$ cat src/rtl/ifetch_pkg.sv
// Shared types and constants for the instruction fetch unit.
// IFETCH_PC_TAG_EN adds the fetch address to every buffered entry.
package ifetch_pkg;

    localparam int          IFETCH_WORD_W        = 32;
    localparam logic [31:0] IFETCH_PC_STEP       = 32'd4;
    localparam int          IFETCH_DEFAULT_DEPTH = 4;

    typedef enum logic [1:0] {
        FETCH_IDLE,
        FETCH_BUSY,
        FETCH_DISCARD
    } fetch_state_e;

`ifdef IFETCH_PC_TAG_EN
    typedef struct packed {
        logic [31:0]              pc;
        logic [IFETCH_WORD_W-1:0] word;
    } ifetch_entry_t;
`else
    typedef struct packed {
        logic [IFETCH_WORD_W-1:0] word;
    } ifetch_entry_t;
`endif

    localparam int IFETCH_ENTRY_W = $bits(ifetch_entry_t);

    function automatic logic [31:0] ifetch_align(input logic [31:0] addr);
        return addr & ~32'h3;
    endfunction

endpackage

$ cat src/rtl/ifetch_if.sv
// Instruction memory read bus: one outstanding req/ack transaction at a time.
interface ifetch_if;
    logic        mem_req;
    logic [31:0] mem_addr;
    logic        mem_ack;
    logic [31:0] mem_rdata;

    modport master (output mem_req, output mem_addr, input mem_ack, input mem_rdata);
    modport slave  (input mem_req, input mem_addr, output mem_ack, output mem_rdata);
endinterface

$ cat src/rtl/ifetch_fifo.sv
// Synchronous prefetch FIFO with a registered head word; flush dominates push/pop.
module ifetch_fifo
    import ifetch_pkg::*;
#(
    parameter int DEPTH = IFETCH_DEFAULT_DEPTH,
    parameter int WIDTH = IFETCH_ENTRY_W,
    localparam int PTR_W = $clog2(DEPTH),
    localparam int CNT_W = $clog2(DEPTH + 1)
) (
    input  logic             clk,
    input  logic             rst,
    input  logic             push,
    input  logic [WIDTH-1:0] push_data,
    input  logic             pop,
    input  logic             flush,
    output logic [WIDTH-1:0] head,
    output logic             full,
    output logic             empty,
    output logic [CNT_W-1:0] count
);

    localparam logic [CNT_W-1:0] FULL_CNT = CNT_W'(DEPTH);

    logic [WIDTH-1:0] mem_reg [DEPTH];
    logic [WIDTH-1:0] head_reg;
    logic [PTR_W-1:0] rd_ptr_reg, rd_ptr_next;
    logic [PTR_W-1:0] wr_ptr_reg, wr_ptr_next;
    logic [CNT_W-1:0] count_reg, count_next;
    logic             do_push, do_pop;
    logic             head_load, head_bypass;

    assign full  = (count_reg == FULL_CNT);
    assign empty = (count_reg == '0);
    assign count = count_reg;
    assign head  = head_reg;

    always_comb begin
        do_pop      = pop && !empty;
        do_push     = push && (!full || do_pop);
        rd_ptr_next = rd_ptr_reg;
        wr_ptr_next = wr_ptr_reg;
        count_next  = count_reg;
        head_load   = 1'b0;
        head_bypass = 1'b0;
        if (flush) begin
            rd_ptr_next = '0;
            wr_ptr_next = '0;
            count_next  = '0;
        end else begin
            if (do_pop)  rd_ptr_next = rd_ptr_reg + PTR_W'(1);
            if (do_push) wr_ptr_next = wr_ptr_reg + PTR_W'(1);
            if (do_push && !do_pop)      count_next = count_reg + CNT_W'(1);
            else if (!do_push && do_pop) count_next = count_reg - CNT_W'(1);
            // The new head comes from the array unless the pushed word becomes head directly.
            if (do_pop) begin
                head_load   = (count_next != '0);
                head_bypass = (count_reg == CNT_W'(1));
            end else if (empty && do_push) begin
                head_load   = 1'b1;
                head_bypass = 1'b1;
            end
        end
    end

    always_ff @(posedge clk) begin
        if (rst) begin
            rd_ptr_reg <= '0;
            wr_ptr_reg <= '0;
            count_reg  <= '0;
            head_reg   <= '0;
        end else begin
            rd_ptr_reg <= rd_ptr_next;
            wr_ptr_reg <= wr_ptr_next;
            count_reg  <= count_next;
            if (head_load) begin
                head_reg <= head_bypass ? push_data : mem_reg[rd_ptr_next];
            end
        end
    end

    always_ff @(posedge clk) begin
        if (do_push && !flush) begin
            mem_reg[wr_ptr_reg] <= push_data;
        end
    end

endmodule

$ cat src/rtl/ifetch_unit.sv
// Instruction fetch unit: sequential prefetch into a FIFO with PC redirect/flush.
// Define IFETCH_PC_TAG_EN to tag entries with their address and expose I_pc.
module ifetch_unit
    import ifetch_pkg::*;
#(
    parameter int          DEPTH    = IFETCH_DEFAULT_DEPTH,
    parameter logic [31:0] RESET_PC = 32'h0000_0000
) (
    input  logic        clk,
    input  logic        rst,
    ifetch_if.master    mem,
    output logic [31:0] I,
    output logic        W_IR_valid,
    input  logic        write_ir,
    input  logic        pc_load,
    input  logic [31:0] pc_new
`ifdef IFETCH_PC_TAG_EN
    ,
    output logic [31:0] I_pc
`endif
);

    localparam int               CNT_W    = $clog2(DEPTH + 1);
    localparam logic [CNT_W-1:0] FULL_CNT = CNT_W'(DEPTH);

    fetch_state_e  state_reg, state_next;
    logic          mem_req_reg, mem_req_next;
    logic [31:0]   mem_addr_reg, mem_addr_next;
    logic [31:0]   fetch_pc_reg, fetch_pc_next;
    logic          acked, remain, launch;
    logic          fifo_push, fifo_pop, fifo_full, fifo_empty;
    logic [CNT_W-1:0] fifo_count, count_nx;
    ifetch_entry_t push_entry, head_entry;
    logic [IFETCH_ENTRY_W-1:0] head_data;

    assign mem.mem_req  = mem_req_reg;
    assign mem.mem_addr = mem_addr_reg;
    assign head_entry   = head_data;
    assign I            = head_entry.word;
    assign W_IR_valid   = !fifo_empty;
`ifdef IFETCH_PC_TAG_EN
    assign I_pc         = head_entry.pc;
`endif

    always_comb begin
        push_entry      = '0;
        push_entry.word = mem.mem_rdata;
`ifdef IFETCH_PC_TAG_EN
        push_entry.pc   = mem_addr_reg;
`endif
    end

    always_comb begin
        acked     = mem_req_reg && mem.mem_ack;
        fifo_pop  = write_ir && !fifo_empty;
        // A response for a discarded or concurrently redirected request is dropped.
        fifo_push = acked && (state_reg == FETCH_BUSY) && !pc_load && (!fifo_full || fifo_pop);

        count_nx = fifo_count;
        if (pc_load)                    count_nx = '0;
        else if (fifo_push && !fifo_pop) count_nx = fifo_count + CNT_W'(1);
        else if (!fifo_push && fifo_pop) count_nx = fifo_count - CNT_W'(1);

        fetch_pc_next = fetch_pc_reg;
        if (pc_load)        fetch_pc_next = ifetch_align(pc_new);
        else if (fifo_push) fetch_pc_next = fetch_pc_reg + IFETCH_PC_STEP;

        remain = mem_req_reg && !acked;
        launch = !remain && (count_nx < FULL_CNT);

        state_next = state_reg;
        case (state_reg)
            FETCH_IDLE: begin
                if (launch) state_next = FETCH_BUSY;
            end
            FETCH_BUSY: begin
                if (acked)        state_next = launch ? FETCH_BUSY : FETCH_IDLE;
                else if (pc_load) state_next = FETCH_DISCARD;
            end
            FETCH_DISCARD: begin
                if (acked) state_next = launch ? FETCH_BUSY : FETCH_IDLE;
            end
            default: state_next = FETCH_IDLE;
        endcase

        mem_req_next  = remain || launch;
        mem_addr_next = launch ? fetch_pc_next : mem_addr_reg;
    end

    always_ff @(posedge clk) begin
        if (rst) begin
            state_reg    <= FETCH_IDLE;
            mem_req_reg  <= 1'b0;
            mem_addr_reg <= RESET_PC;
            fetch_pc_reg <= RESET_PC;
        end else begin
            state_reg    <= state_next;
            mem_req_reg  <= mem_req_next;
            mem_addr_reg <= mem_addr_next;
            fetch_pc_reg <= fetch_pc_next;
        end
    end

    ifetch_fifo #(
        .DEPTH (DEPTH),
        .WIDTH (IFETCH_ENTRY_W)
    ) u_fifo (
        .clk       (clk),
        .rst       (rst),
        .push      (fifo_push),
        .push_data (push_entry),
        .pop       (fifo_pop),
        .flush     (pc_load),
        .head      (head_data),
        .full      (fifo_full),
        .empty     (fifo_empty),
        .count     (fifo_count)
    );

endmodule

$ cat src/flat_wrapper.sv
// flat-port wrapper written by rule: the top's interface ports become plain ports
module ifetch_unit_flat import ifetch_pkg::*;
#(
    parameter int          DEPTH    = IFETCH_DEFAULT_DEPTH,
    parameter logic [31:0] RESET_PC = 32'h0000_0000
)
  (clk, rst, I, W_IR_valid, write_ir, pc_load, pc_new, mem_mem_req, mem_mem_addr, mem_mem_ack, mem_mem_rdata);
  ifetch_if mem_i ();
  input  logic clk;
  input  logic rst;
  output logic [31:0] I;
  output logic W_IR_valid;
  input  logic write_ir;
  input  logic pc_load;
  input  logic [31:0] pc_new;
  output wire logic [$bits(mem_i.mem_req)-1:0] mem_mem_req;
  output wire logic [$bits(mem_i.mem_addr)-1:0] mem_mem_addr;
  input wire logic [$bits(mem_i.mem_ack)-1:0] mem_mem_ack;
  input wire logic [$bits(mem_i.mem_rdata)-1:0] mem_mem_rdata;
  assign mem_mem_req = mem_i.mem_req;
  assign mem_mem_addr = mem_i.mem_addr;
  assign mem_i.mem_ack = mem_mem_ack;
  assign mem_i.mem_rdata = mem_mem_rdata;
  ifetch_unit #(.DEPTH(DEPTH), .RESET_PC(RESET_PC)) u_core (.clk(clk), .rst(rst), .mem(mem_i), .I(I), .W_IR_valid(W_IR_valid), .write_ir(write_ir), .pc_load(pc_load), .pc_new(pc_new));
endmodule
$ cat config.mk
export PLATFORM = ihp-sg13g2
export DESIGN_NAME = ifetch_unit_flat
export DESIGN_NICKNAME = d
export VERILOG_FILES = /design/src/rtl/ifetch_pkg.sv /design/src/rtl/ifetch_if.sv /design/src/rtl/ifetch_fifo.sv /design/src/rtl/ifetch_unit.sv /design/src/flat_wrapper.sv
export SDC_FILE = /design/constraint.sdc
export NUM_CORES = 1
export LEC_CHECK = 0
export ABC_AREA = 1
export BUFFER_PORTS_ARGS = -buffer_cell sg13g2_buf_2
export CORE_ASPECT_RATIO = 1.2
export CORE_MARGIN = 20
export CORE_UTILIZATION = 60
export DETAILED_ROUTE_END_ITERATION = 6
export GPL_ROUTABILITY_DRIVEN = 1
export PLACE_DENSITY = 0.84
export SYNTH_ARGS = -nofsm -noshare
export SYNTH_HDL_FRONTEND = slang
export SYNTH_SLANG_ARGS = --single-unit
export TNS_END_PERCENT = 30
$ cat constraint.sdc
create_clock -name clk -period 5.41 [get_ports clk]
set_input_delay 0.2705 -clock clk [delete_from_list [all_inputs] [get_ports clk]]
set_output_delay 0.2705 -clock clk [all_outputs]
set_load 0.05 [all_outputs]
==> impl_metrics.toml, run 1 <==
[clocking]
htree_num_levels = 3
cts_tree = "built"
post-cts-setup-buffers = 0
cts.sink_count = 234
clk_path_buf_depth = 3
ctsHoldBuffers = 0
clkTransAtPathRegs_ns = 0.02
cts_root_buf = "buf_8"
cts_resized = 0
cts_inserted_buffers = 39
clk_latency_ns = 0.29

[job]
drv_cap = 0

[floorplan]
start_util = 0.616
die_area_um2 = 50200
die_w_um = 208
core-area_um2 = 32900
tapCellCount = 0
rows = 52
chipHeight_um = 241
ios = 135

[logic_synthesis]
synth-compound-area-share = 0.179
synth_area_leader_cell = "dfrbpq_1"
yosys_warnings = 1
ys_seq_area_frac = 0.565
synth-simple-area-share = 0.188
ys_types = 28
synthMuxAreaShare = 0
ys_top_cells_by_area = "dfrbpq_1, o21ai_1, nand2_1"
synth-xor-area-share = 0.00358
netlist_area_um2 = 20300
syn_area_per_cell_um2 = 15.4
synthCells = 1314
synth.ff_latch_count = 234
synth_comb_area_leader = "simple AND/OR/NAND/NOR gates"
synth.top_cell.area_share = 0.565

[detailed_routing]
viasPerCell = 5.45
ant_nets = 0
vias = 9523
drtIter0Drc = 526
drtPass1Iterations = 4
avgRoutedWirePerCell_um = 21.9
route.detailed.drc = 0
drt-total-wl_um = 38200

[setup_path]
setup.worst_path.end = "u_core.mem.mem_addr[26]"
cp.required_ns = 5.55
r2r-end = "u_core.mem.mem_addr[26]"
startpoint_type = "register"
critical_path_class = "register to register"
crit_fanout = 8
worstPathArrival_ns = 2.54
reg2reg_setup_slack_ns = 3.01
worst_r2r_path_depth = 17
r2r-start = "u_core.state_reg[1]"
worstSetupStartpoint = "u_core.state_reg[1]"
cp-end-kind = "register"

[place]
place_ws_ns = 2.97
port_buffers = 132
placed_area_um2 = 23300
gp_congestion = 0.501
hpwl_um = 29700
dp_cells = 1706

[power_and_ir_drop]
p_leak_nw = 649
power_mw = 4.32
peakVddDrop_uv = 3290
pwr_density_cell_nw_per_um2 = 173

[timing]
setup_tns_ns = 0
final.setup.worst_slack_ns = 3.01
final.min_clock_period_ns = 2.40
final_hold_viol_count = 0
rsz0062_at_grt = "false"
slew_headroom = 0.799
holdWs_ns = 0.130
fin_crit_sh = 0.443
finClkSkew_ns = 0.00451
drv_slew = 0
worst_pin_slew_ns = 0.504
drv_fanout = 0
setup_viol_count_final = 0
clock.fmax_mhz = 417

[layout]
n_antenna_cell = 0
area_growth_pct = 23.3
design_area_um2 = 25000
final_nets = 1816
stdcell_count = 1748
fin_util = 0.760
final_cell_mix = "o21ai_1, dfrbpq_1, tiehi, nand2_1, buf_2"
layout_commonest_cell = "o21ai_1"
largest_register_ffs = 128
layout-drive-gt1-share = 0.114

[worst_hold_path]
min_path_type = "input pin to register"
hold_path_startpoint = "rst"

[global_routing]
track_usage = 0.101
grt_max_degree = 9
overflow = 0
grt_pass1_vias = 9455
antenna_found_initial = 0
grt_first_pass_wirelength_um = 60400

[status]
run_status = "finished clean"
## metal layers
layer,GRT usage,vias up,wire length (um)
Metal5,0,-,0
Metal2,0.271,4235,21500
Metal1,-,5108,-
Metal3,0.145,180,15600
Metal4,0.000176,0,1150
## cell usage after synthesis
cell type  number
a21o_1          2
a21oi_1       111
a221oi_1        1
a22oi_1         4
and2_1         23
and3_1          3
buf_1          78
buf_4           1
buf_8           4
dfrbpq_1      234
inv_1         117
inv_2           1
nand2_1       216
nand2_2        13
nand2b_1       39
nand2b_2        3
nand3_1        34
nand3b_1        1
nand4_1         7
nor2_1        119
nor2_2          5
nor2b_1         1
nor3_1          6
nor3_2          4
o21ai_1       280
or2_1           1
tiehi           1
xnor2_1         5
## where the power goes
| group | internal [mW] | switching, mW | total, mW |
|---|---|---|---|
| logic | 0.115 | 0.198 | 0.313 |
| clock network | 1.01 | 0.500 | 1.51 |
| registers | 2.46 | 0.0367 | 2.50 |
## layout make-up
class	instances	area, um^2
Clock buffer	42	1710
Fill cell	1456	7910
Inverter	118	644
Multi-Input combinational cell	878	7510
Tie cell	234	1700
Timing Repair Buffer	242	2000
Sequential cell	234	11500
## critical path, cell delays in order, from the launching register on
cell	delay, ns
dfrbpq_1	0.21
nor2_2	0.09
nand2_2	0.05
nor2_2	0.10
nand2_1	0.09
inv_1	0.14
nand2_1	0.12
nor2_1	0.11
nand2_1	0.07
and2_1	0.08
inv_1	0.06
nor2_1	0.06
nor2b_1	0.10
inv_1	0.09
nor2_1	0.41
buf_1	0.28
nand3_1	0.14
o21ai_1	0.06
## worst min-delay path by stage
| stage | endpoint | slack (ns) | depth (start not counted) |
|---|---|---|---|
| after floorplan | u_core.fetch_pc_reg[0] | 0.25 | 2 |
| after global placement | u_core.fetch_pc_reg[1] | 0.27 | 2 |
| after detailed placement | u_core.fetch_pc_reg[1] | 0.27 | 2 |
| after CTS | u_core.fetch_pc_reg[13] | 0.10 | 2 |
| after global routing | u_core.fetch_pc_reg[13] | 0.1 | 2 |
| final | u_core.fetch_pc_reg[13] | 0.13 | 2 |
## cell families (layout without fill, tap and decap cells)
kind of cell	count (synthesis)	count (layout)
and+or+nand+nor	475	475
AOI/OAI and AO/OA	398	398
DFF	234	234
buffers and inverters	201	402
xor gates and xnor gates	5	5
other	1	234
No activity file was read; power rests on OpenSTA's default activity.
==> inputs of run 2 (changes only) <==
CORE_UTILIZATION = 53   (was 60)
PLACE_DENSITY = 0.79   (was 0.84)
clock period = 2 ns   (was 5.41 ns; I/O delays follow)
==> run 2 against run 1 <==
The run now ends with negative setup slack unresolved. Critical endpoint is now u_core.mem.mem_addr[21]. Clock power grew to 2.7 times the previous value. First-iteration DRC count is 1.3% lower. Via count is 2.4% higher. Largest cell class unchanged. Global-route usage is 0.73 points lower. Register-to-register slack worse by 3.1 ns. Critical path type unchanged.
==> impl_metrics.toml, run 2 (synthesis results as in run 1) <==
[setup_path]
cp-end-kind = "register"
reg2reg_setup_slack_ns = -0.06
cpMostUsedCell = "nor2_2"
cp.required_ns = 2.16
r2r-end = "u_core.mem.mem_addr[21]"
cp_num_buf_inv = 2
cpLargestDelayFamily = "simple AND/OR/NAND/NOR gates"
r2r-start = "u_core.state_reg[1]"
critical_path_class = "register to register"
worstPathArrival_ns = 2.21
slowest_delay_ns = 0.18
startpoint_type = "register"
path_cells = "nor2_2, nand2_2, nor2_2, nand4_1, nor3_2, nand2_2, nor2_2, nand2_2, nor3_2, buf_2, nand3_1, nor2_2, nand2b_2, buf_1, xnor2_1, a21oi_1, nand2_1, o21ai_1"
worst_r2r_path_depth = 18
crit_fanout = 3
cp_slowest_cell = "dfrbpq_1"

[timing]
fin_crit_sh = 1.03
rsz0062_at_grt = "true"
finClkSkew_ns = 0.00676
worst_pin_slew_ns = 0.274
final.setup.worst_slack_ns = -0.0571
drv_fanout = 0
final_hold_viol_count = 0
final.min_clock_period_ns = 2.06
slew_headroom = 0.891
setup_viol_count_final = 10
clock.fmax_mhz = 486
holdWs_ns = 0.0208
drv_slew = 0

[layout]
largest_register_ffs = 128
seq_area_um2 = 11500
final_nets = 1890
area_growth_pct = 28.0
layout_commonest_cell = "o21ai_1"
fin_util = 0.689
final_cell_mix = "o21ai_1, tiehi, dfrbpq_1, nand2_1, buf_2"
n_fill_cell = 1845
multi_input_area_um2 = 7560
n_antenna_cell = 0
layout-drive-gt1-share = 0.142
stdcell_count = 1822

[floorplan]
tapCellCount = 0
rows = 56
die_w_um = 219
die_area_um2 = 55600
core-area_um2 = 37700
ios = 135
chipHeight_um = 254
start_util = 0.539

[clocking]
cts_root_buf = "buf_8"
cts_tree = "built"
htree_num_levels = 3
cts_inserted_buffers = 39
clk_path_buf_depth = 3
clk_latency_ns = 0.29
cts.sink_count = 234
clkTransAtPathRegs_ns = 0.02

[detailed_routing]
metal2_length_um = 21900
avgRoutedWirePerCell_um = 21.7
viasPerCell = 5.35
route.detailed.drc = 0
routed-wl-metal3_um = 16400
ant_nets = 0
drtPass1Iterations = 4
vias = 9753
drtIter0Drc = 519
drt-total-wl_um = 39600
metal4WireLength_um = 1260

[global_routing]
antenna_found_initial = 0
grt_max_degree = 9
grt_pass1_vias = 9789
track_usage = 0.0934
overflow = 0
grt_first_pass_wirelength_um = 62200

[status]
run_status = "finished, violations left"
violations = "negative setup slack"

[worst_hold_path]
hold_depth = 3
min_to = "u_core.u_fifo.mem_reg[3][9]"
min_path_type = "input pin to register"
hold_path_startpoint = "mem_mem_rdata[9]"

[place]
dp_cells = 1740
port_buffers = 132
hpwl_um = 30300
place_ws_ns = 0.0188
gp_congestion = 0.517

[job]
drv_cap = 0

[power_and_ir_drop]
p_leak_nw = 887
peakVddDrop_uv = 14200
pwr_density_cell_nw_per_um2 = 453
run 2: cell types whose count changed in the layout (fill, tap and decap cells not counted), sizes merged:
cell and delta:
buf +52, dlygate4sd3 +22
run 2: report_power, final:
| part | total (mW) | switching, mW | internal [mW] |
|---|---|---|---|
| combinational | 0.889 | 0.544 | 0.345 |
| clock | 4.10 | 1.38 | 2.72 |
| sequential | 6.77 | 0.103 | 6.66 |
run 2: metrics by stage:
step	TNS [ns]	power [mW]	instance area, um^2
after global placement	0	7.63	23700
after floorplan	0	7.38	22000
after global routing	-3.21	12.1	26000
after CTS	0	11.8	25700
after detailed placement	0	7.66	23700
final	-0.255	11.8	26000
run 2: per-layer routing:
metal,track usage,vias to the layer above,part of all wire
Metal1,-,5256,-
Metal2,0.244,4302,0.55
Metal3,0.140,195,0.42
Metal4,0.000710,0,0.032
Metal5,0,-,0
run 2: layout make-up:
class                      instances  share of cell area
timing repair buffer             316               0.112
clock buffer                      42              0.0658
multi-input combinational        878               0.291
sequential                       234               0.441
tie                              234              0.0654
inverter                         118              0.0249
run 2: worst max-delay path by stage:
stage	cells after the start	endpoint	from	slack, ns
after floorplan	17	u_core.mem.mem_addr[27]	u_core.mem.mem_req	0.07
after global placement	15	u_core.mem.mem_addr[30]	u_core.state_reg[1]	0.05
after detailed placement	15	u_core.mem.mem_addr[30]	u_core.state_reg[1]	0.02
after CTS	13	u_core.fetch_pc_reg[28]	u_core.u_fifo.count[1]	0.007
after global routing	18	u_core.mem.mem_addr[22]	u_core.state_reg[1]	-0.19
final	18	u_core.mem.mem_addr[21]	u_core.state_reg[1]	-0.06
run 2: repair_timing:
action | in CTS | in global routing
hold buffers | 22 | 0
setup endpoints to repair | 0 | 70
endpoints found under the hold margin | 23 | 0
setup buffers | 0 | 18
resized for setup | 0 | 31
run 2: worst register-to-register path, stage delays in order (launching register included):
cell and delay [ns]:
dfrbpq_1 0.18, nor2_2 0.07, nand2_2 0.05, nor2_2 0.06
nand4_1 0.17, nor3_2 0.18, nand2_2 0.10, nor2_2 0.08
nand2_2 0.09, nor3_2 0.15, buf_2 0.12, nand3_1 0.11
nor2_2 0.11, nand2b_2 0.06, buf_1 0.09, xnor2_1 0.09
a21oi_1 0.10, nand2_1 0.07, o21ai_1 0.05
==> inputs of run 3 (changes only) <==
CELL_PAD_IN_SITES_DETAIL_PLACEMENT = 0   (was not set)
CELL_PAD_IN_SITES_GLOBAL_PLACEMENT = 1   (was not set)
CORE_UTILIZATION = 42   (was 53)
PLACE_DENSITY = not set   (was 0.79)
PLACE_DENSITY_LB_ADDON = 0.1   (was not set)
==> run 3 against run 2 <==
Largest power group unchanged. Critical endpoint is now u_core.mem.mem_addr[27]. Cell area grew 0.93%. Core utilization down 14 points. Critical path depth is 1 higher. Hold slack improved by 0.015 ns. Cell count increased by 0.16%. Maximum frequency is 5.3% higher. Critical path type unchanged. The run now ends clean. Clock power about the same.
==> impl_metrics.toml, run 3 (synthesis results as in run 1) <==
[power_and_ir_drop]
peakVddDrop_uv = 5890
pwr_density_cell_nw_per_um2 = 449
power_mw = 11.8
p_leak_nw = 1470

[global_routing]
grt_pass1_vias = 9618
grt_first_pass_wirelength_um = 62700
track_usage = 0.0775
grt_max_degree = 9
overflow = 0
antenna_found_initial = 0

[timing]
drv_slew = 0
rsz0062_at_grt = "true"
clock.fmax_mhz = 512
worst_pin_slew_ns = 0.243
finClkSkew_ns = 0.00694
fin_crit_sh = 0.977
drv_fanout = 0
final.min_clock_period_ns = 1.95
slew_headroom = 0.903
setup_viol_count_final = 0
final_hold_viol_count = 0

[detailed_routing]
viasPerCell = 5.14
drtPass1Iterations = 4
ant_nets = 0
avgRoutedWirePerCell_um = 22.3
drt-total-wl_um = 40700
vias = 9381
route.detailed.drc = 0
drtIter0Drc = 344

[setup_path]
cpMostUsedCell = "nand2_2"
worstPathArrival_ns = 2.12
cp-end-kind = "register"
slowest_delay_ns = 0.18
cp_num_buf_inv = 1
cpLargestDelayFamily = "simple AND/OR/NAND/NOR gates"
cp.required_ns = 2.17
path_cells = "nor2_2, nand2_2, nor2_2, nand4_1, nor3_2, nand2_2, nor2_2, nand2_2, nor3_2, nand4_1, buf_2, nor3_2, nand2_2, nor2_1, nor2_1, nand2_2, nand2_2, nand2_2, nand2_2"
worstSetupStartpoint = "u_core.state_reg[1]"
crit_fanout = 4
cp_slowest_cell = "dfrbpq_2"
startpoint_type = "register"
critical_path_class = "register to register"
r2r-start = "u_core.state_reg[1]"

[layout]
final_cell_mix = "o21ai_1, tiehi, dfrbpq_1, nand2_1, buf_2"
area_growth_pct = 29.2
layout_commonest_cell = "o21ai_1"
design_area_um2 = 26200
layout-drive-gt1-share = 0.151
final_nets = 1893
largest_register_ffs = 128
n_antenna_cell = 0

[floorplan]
die_w_um = 241
rows = 63
ios = 135
core-area_um2 = 47700
tapCellCount = 0
chipHeight_um = 281
die_area_um2 = 67600
start_util = 0.426

[clocking]
clkTransAtPathRegs_ns = 0.03
cts_root_buf = "buf_8"
cts_inserted_buffers = 39
cts.sink_count = 234
cts_tree = "built"
htree_num_levels = 3
clk_latency_ns = 0.29
clk_path_buf_depth = 3

[place]
placed_area_um2 = 23800
hpwl_um = 31500
port_buffers = 132
gp_congestion = 0.503

[job]
drv_cap = 0

[worst_hold_path]
min_path_type = "input pin to register"
hold_path_startpoint = "pc_new[30]"

[status]
run_status = "finished clean"
-- run 3: what timing repair did --
action,4_1_cts,5_1_grt
endpoints found under the hold margin,25,0
gates resized for setup,1,41
pin swaps,1,12
setup buffers,4,12
hold buffers,24,0
endpoints found under the setup margin,5,79
-- run 3: final timing paths --
kind              slack, ns  cells after the start                       to
setup reg to reg       0.05                     19  u_core.mem.mem_addr[27]
hold reg to reg        0.27                      2   u_core.fetch_pc_reg[0]
setup / recovery       0.05                     19  u_core.mem.mem_addr[27]
hold / removal         0.04                      3  u_core.fetch_pc_reg[30]
-- run 3: area by class of cell --
class / instances / area [um^2]
fillers: 2753 / 21400
flip-flops and latches: 234 / 11500
multi-input cells: 878 / 7580
repair buffers: 319 / 3120
clock buffers: 42 / 1710
tie cells: 234 / 1700
inverters: 118 / 651
-- run 3: per-layer routing --
metal / vias to the layer above / global-route usage / routed length [um]
Metal3: 81 / 0.121 / 17500
Metal1: 5271 / - / -
Metal2: 4029 / 0.196 / 22700
Metal4: 0 / 0 / 491
Metal5: - / 0 / 0
-- run 3: tightest hold or removal path: cells and delay by family --
family	cells	cell delay [ns]
buffers and inverters	1	0.06
AND/OR/NAND/NOR	1	0.06
AO/OA/AOI/OAI	1	0.07
-- run 3: stage by stage --
stage / worst slack [ns] / hold WS, ns / util / cells / setup TNS, ns
after CTS: 0.0216 / 0.00999 / 0.545 / 1813 / 0
after global placement: 0.0359 / 0.268 / 0.500 / 1743 / 0
after global routing: -0.131 / 0.00620 / 0.550 / 1825 / -1.76
after detailed placement: 0.00441 / 0.271 / 0.500 / 1743 / 0
after floorplan: 0.0721 / 0.199 / - / 1547 / 0
final: 0.0460 / 0.0354 / 0.550 / 1825 / 0
-- run 3: power by group --
group          switching, mW  total (mW)  internal [mW]
Sequential            0.0959        6.76           6.66
Clock                   1.39        4.12           2.72
Combinational          0.543       0.898          0.355
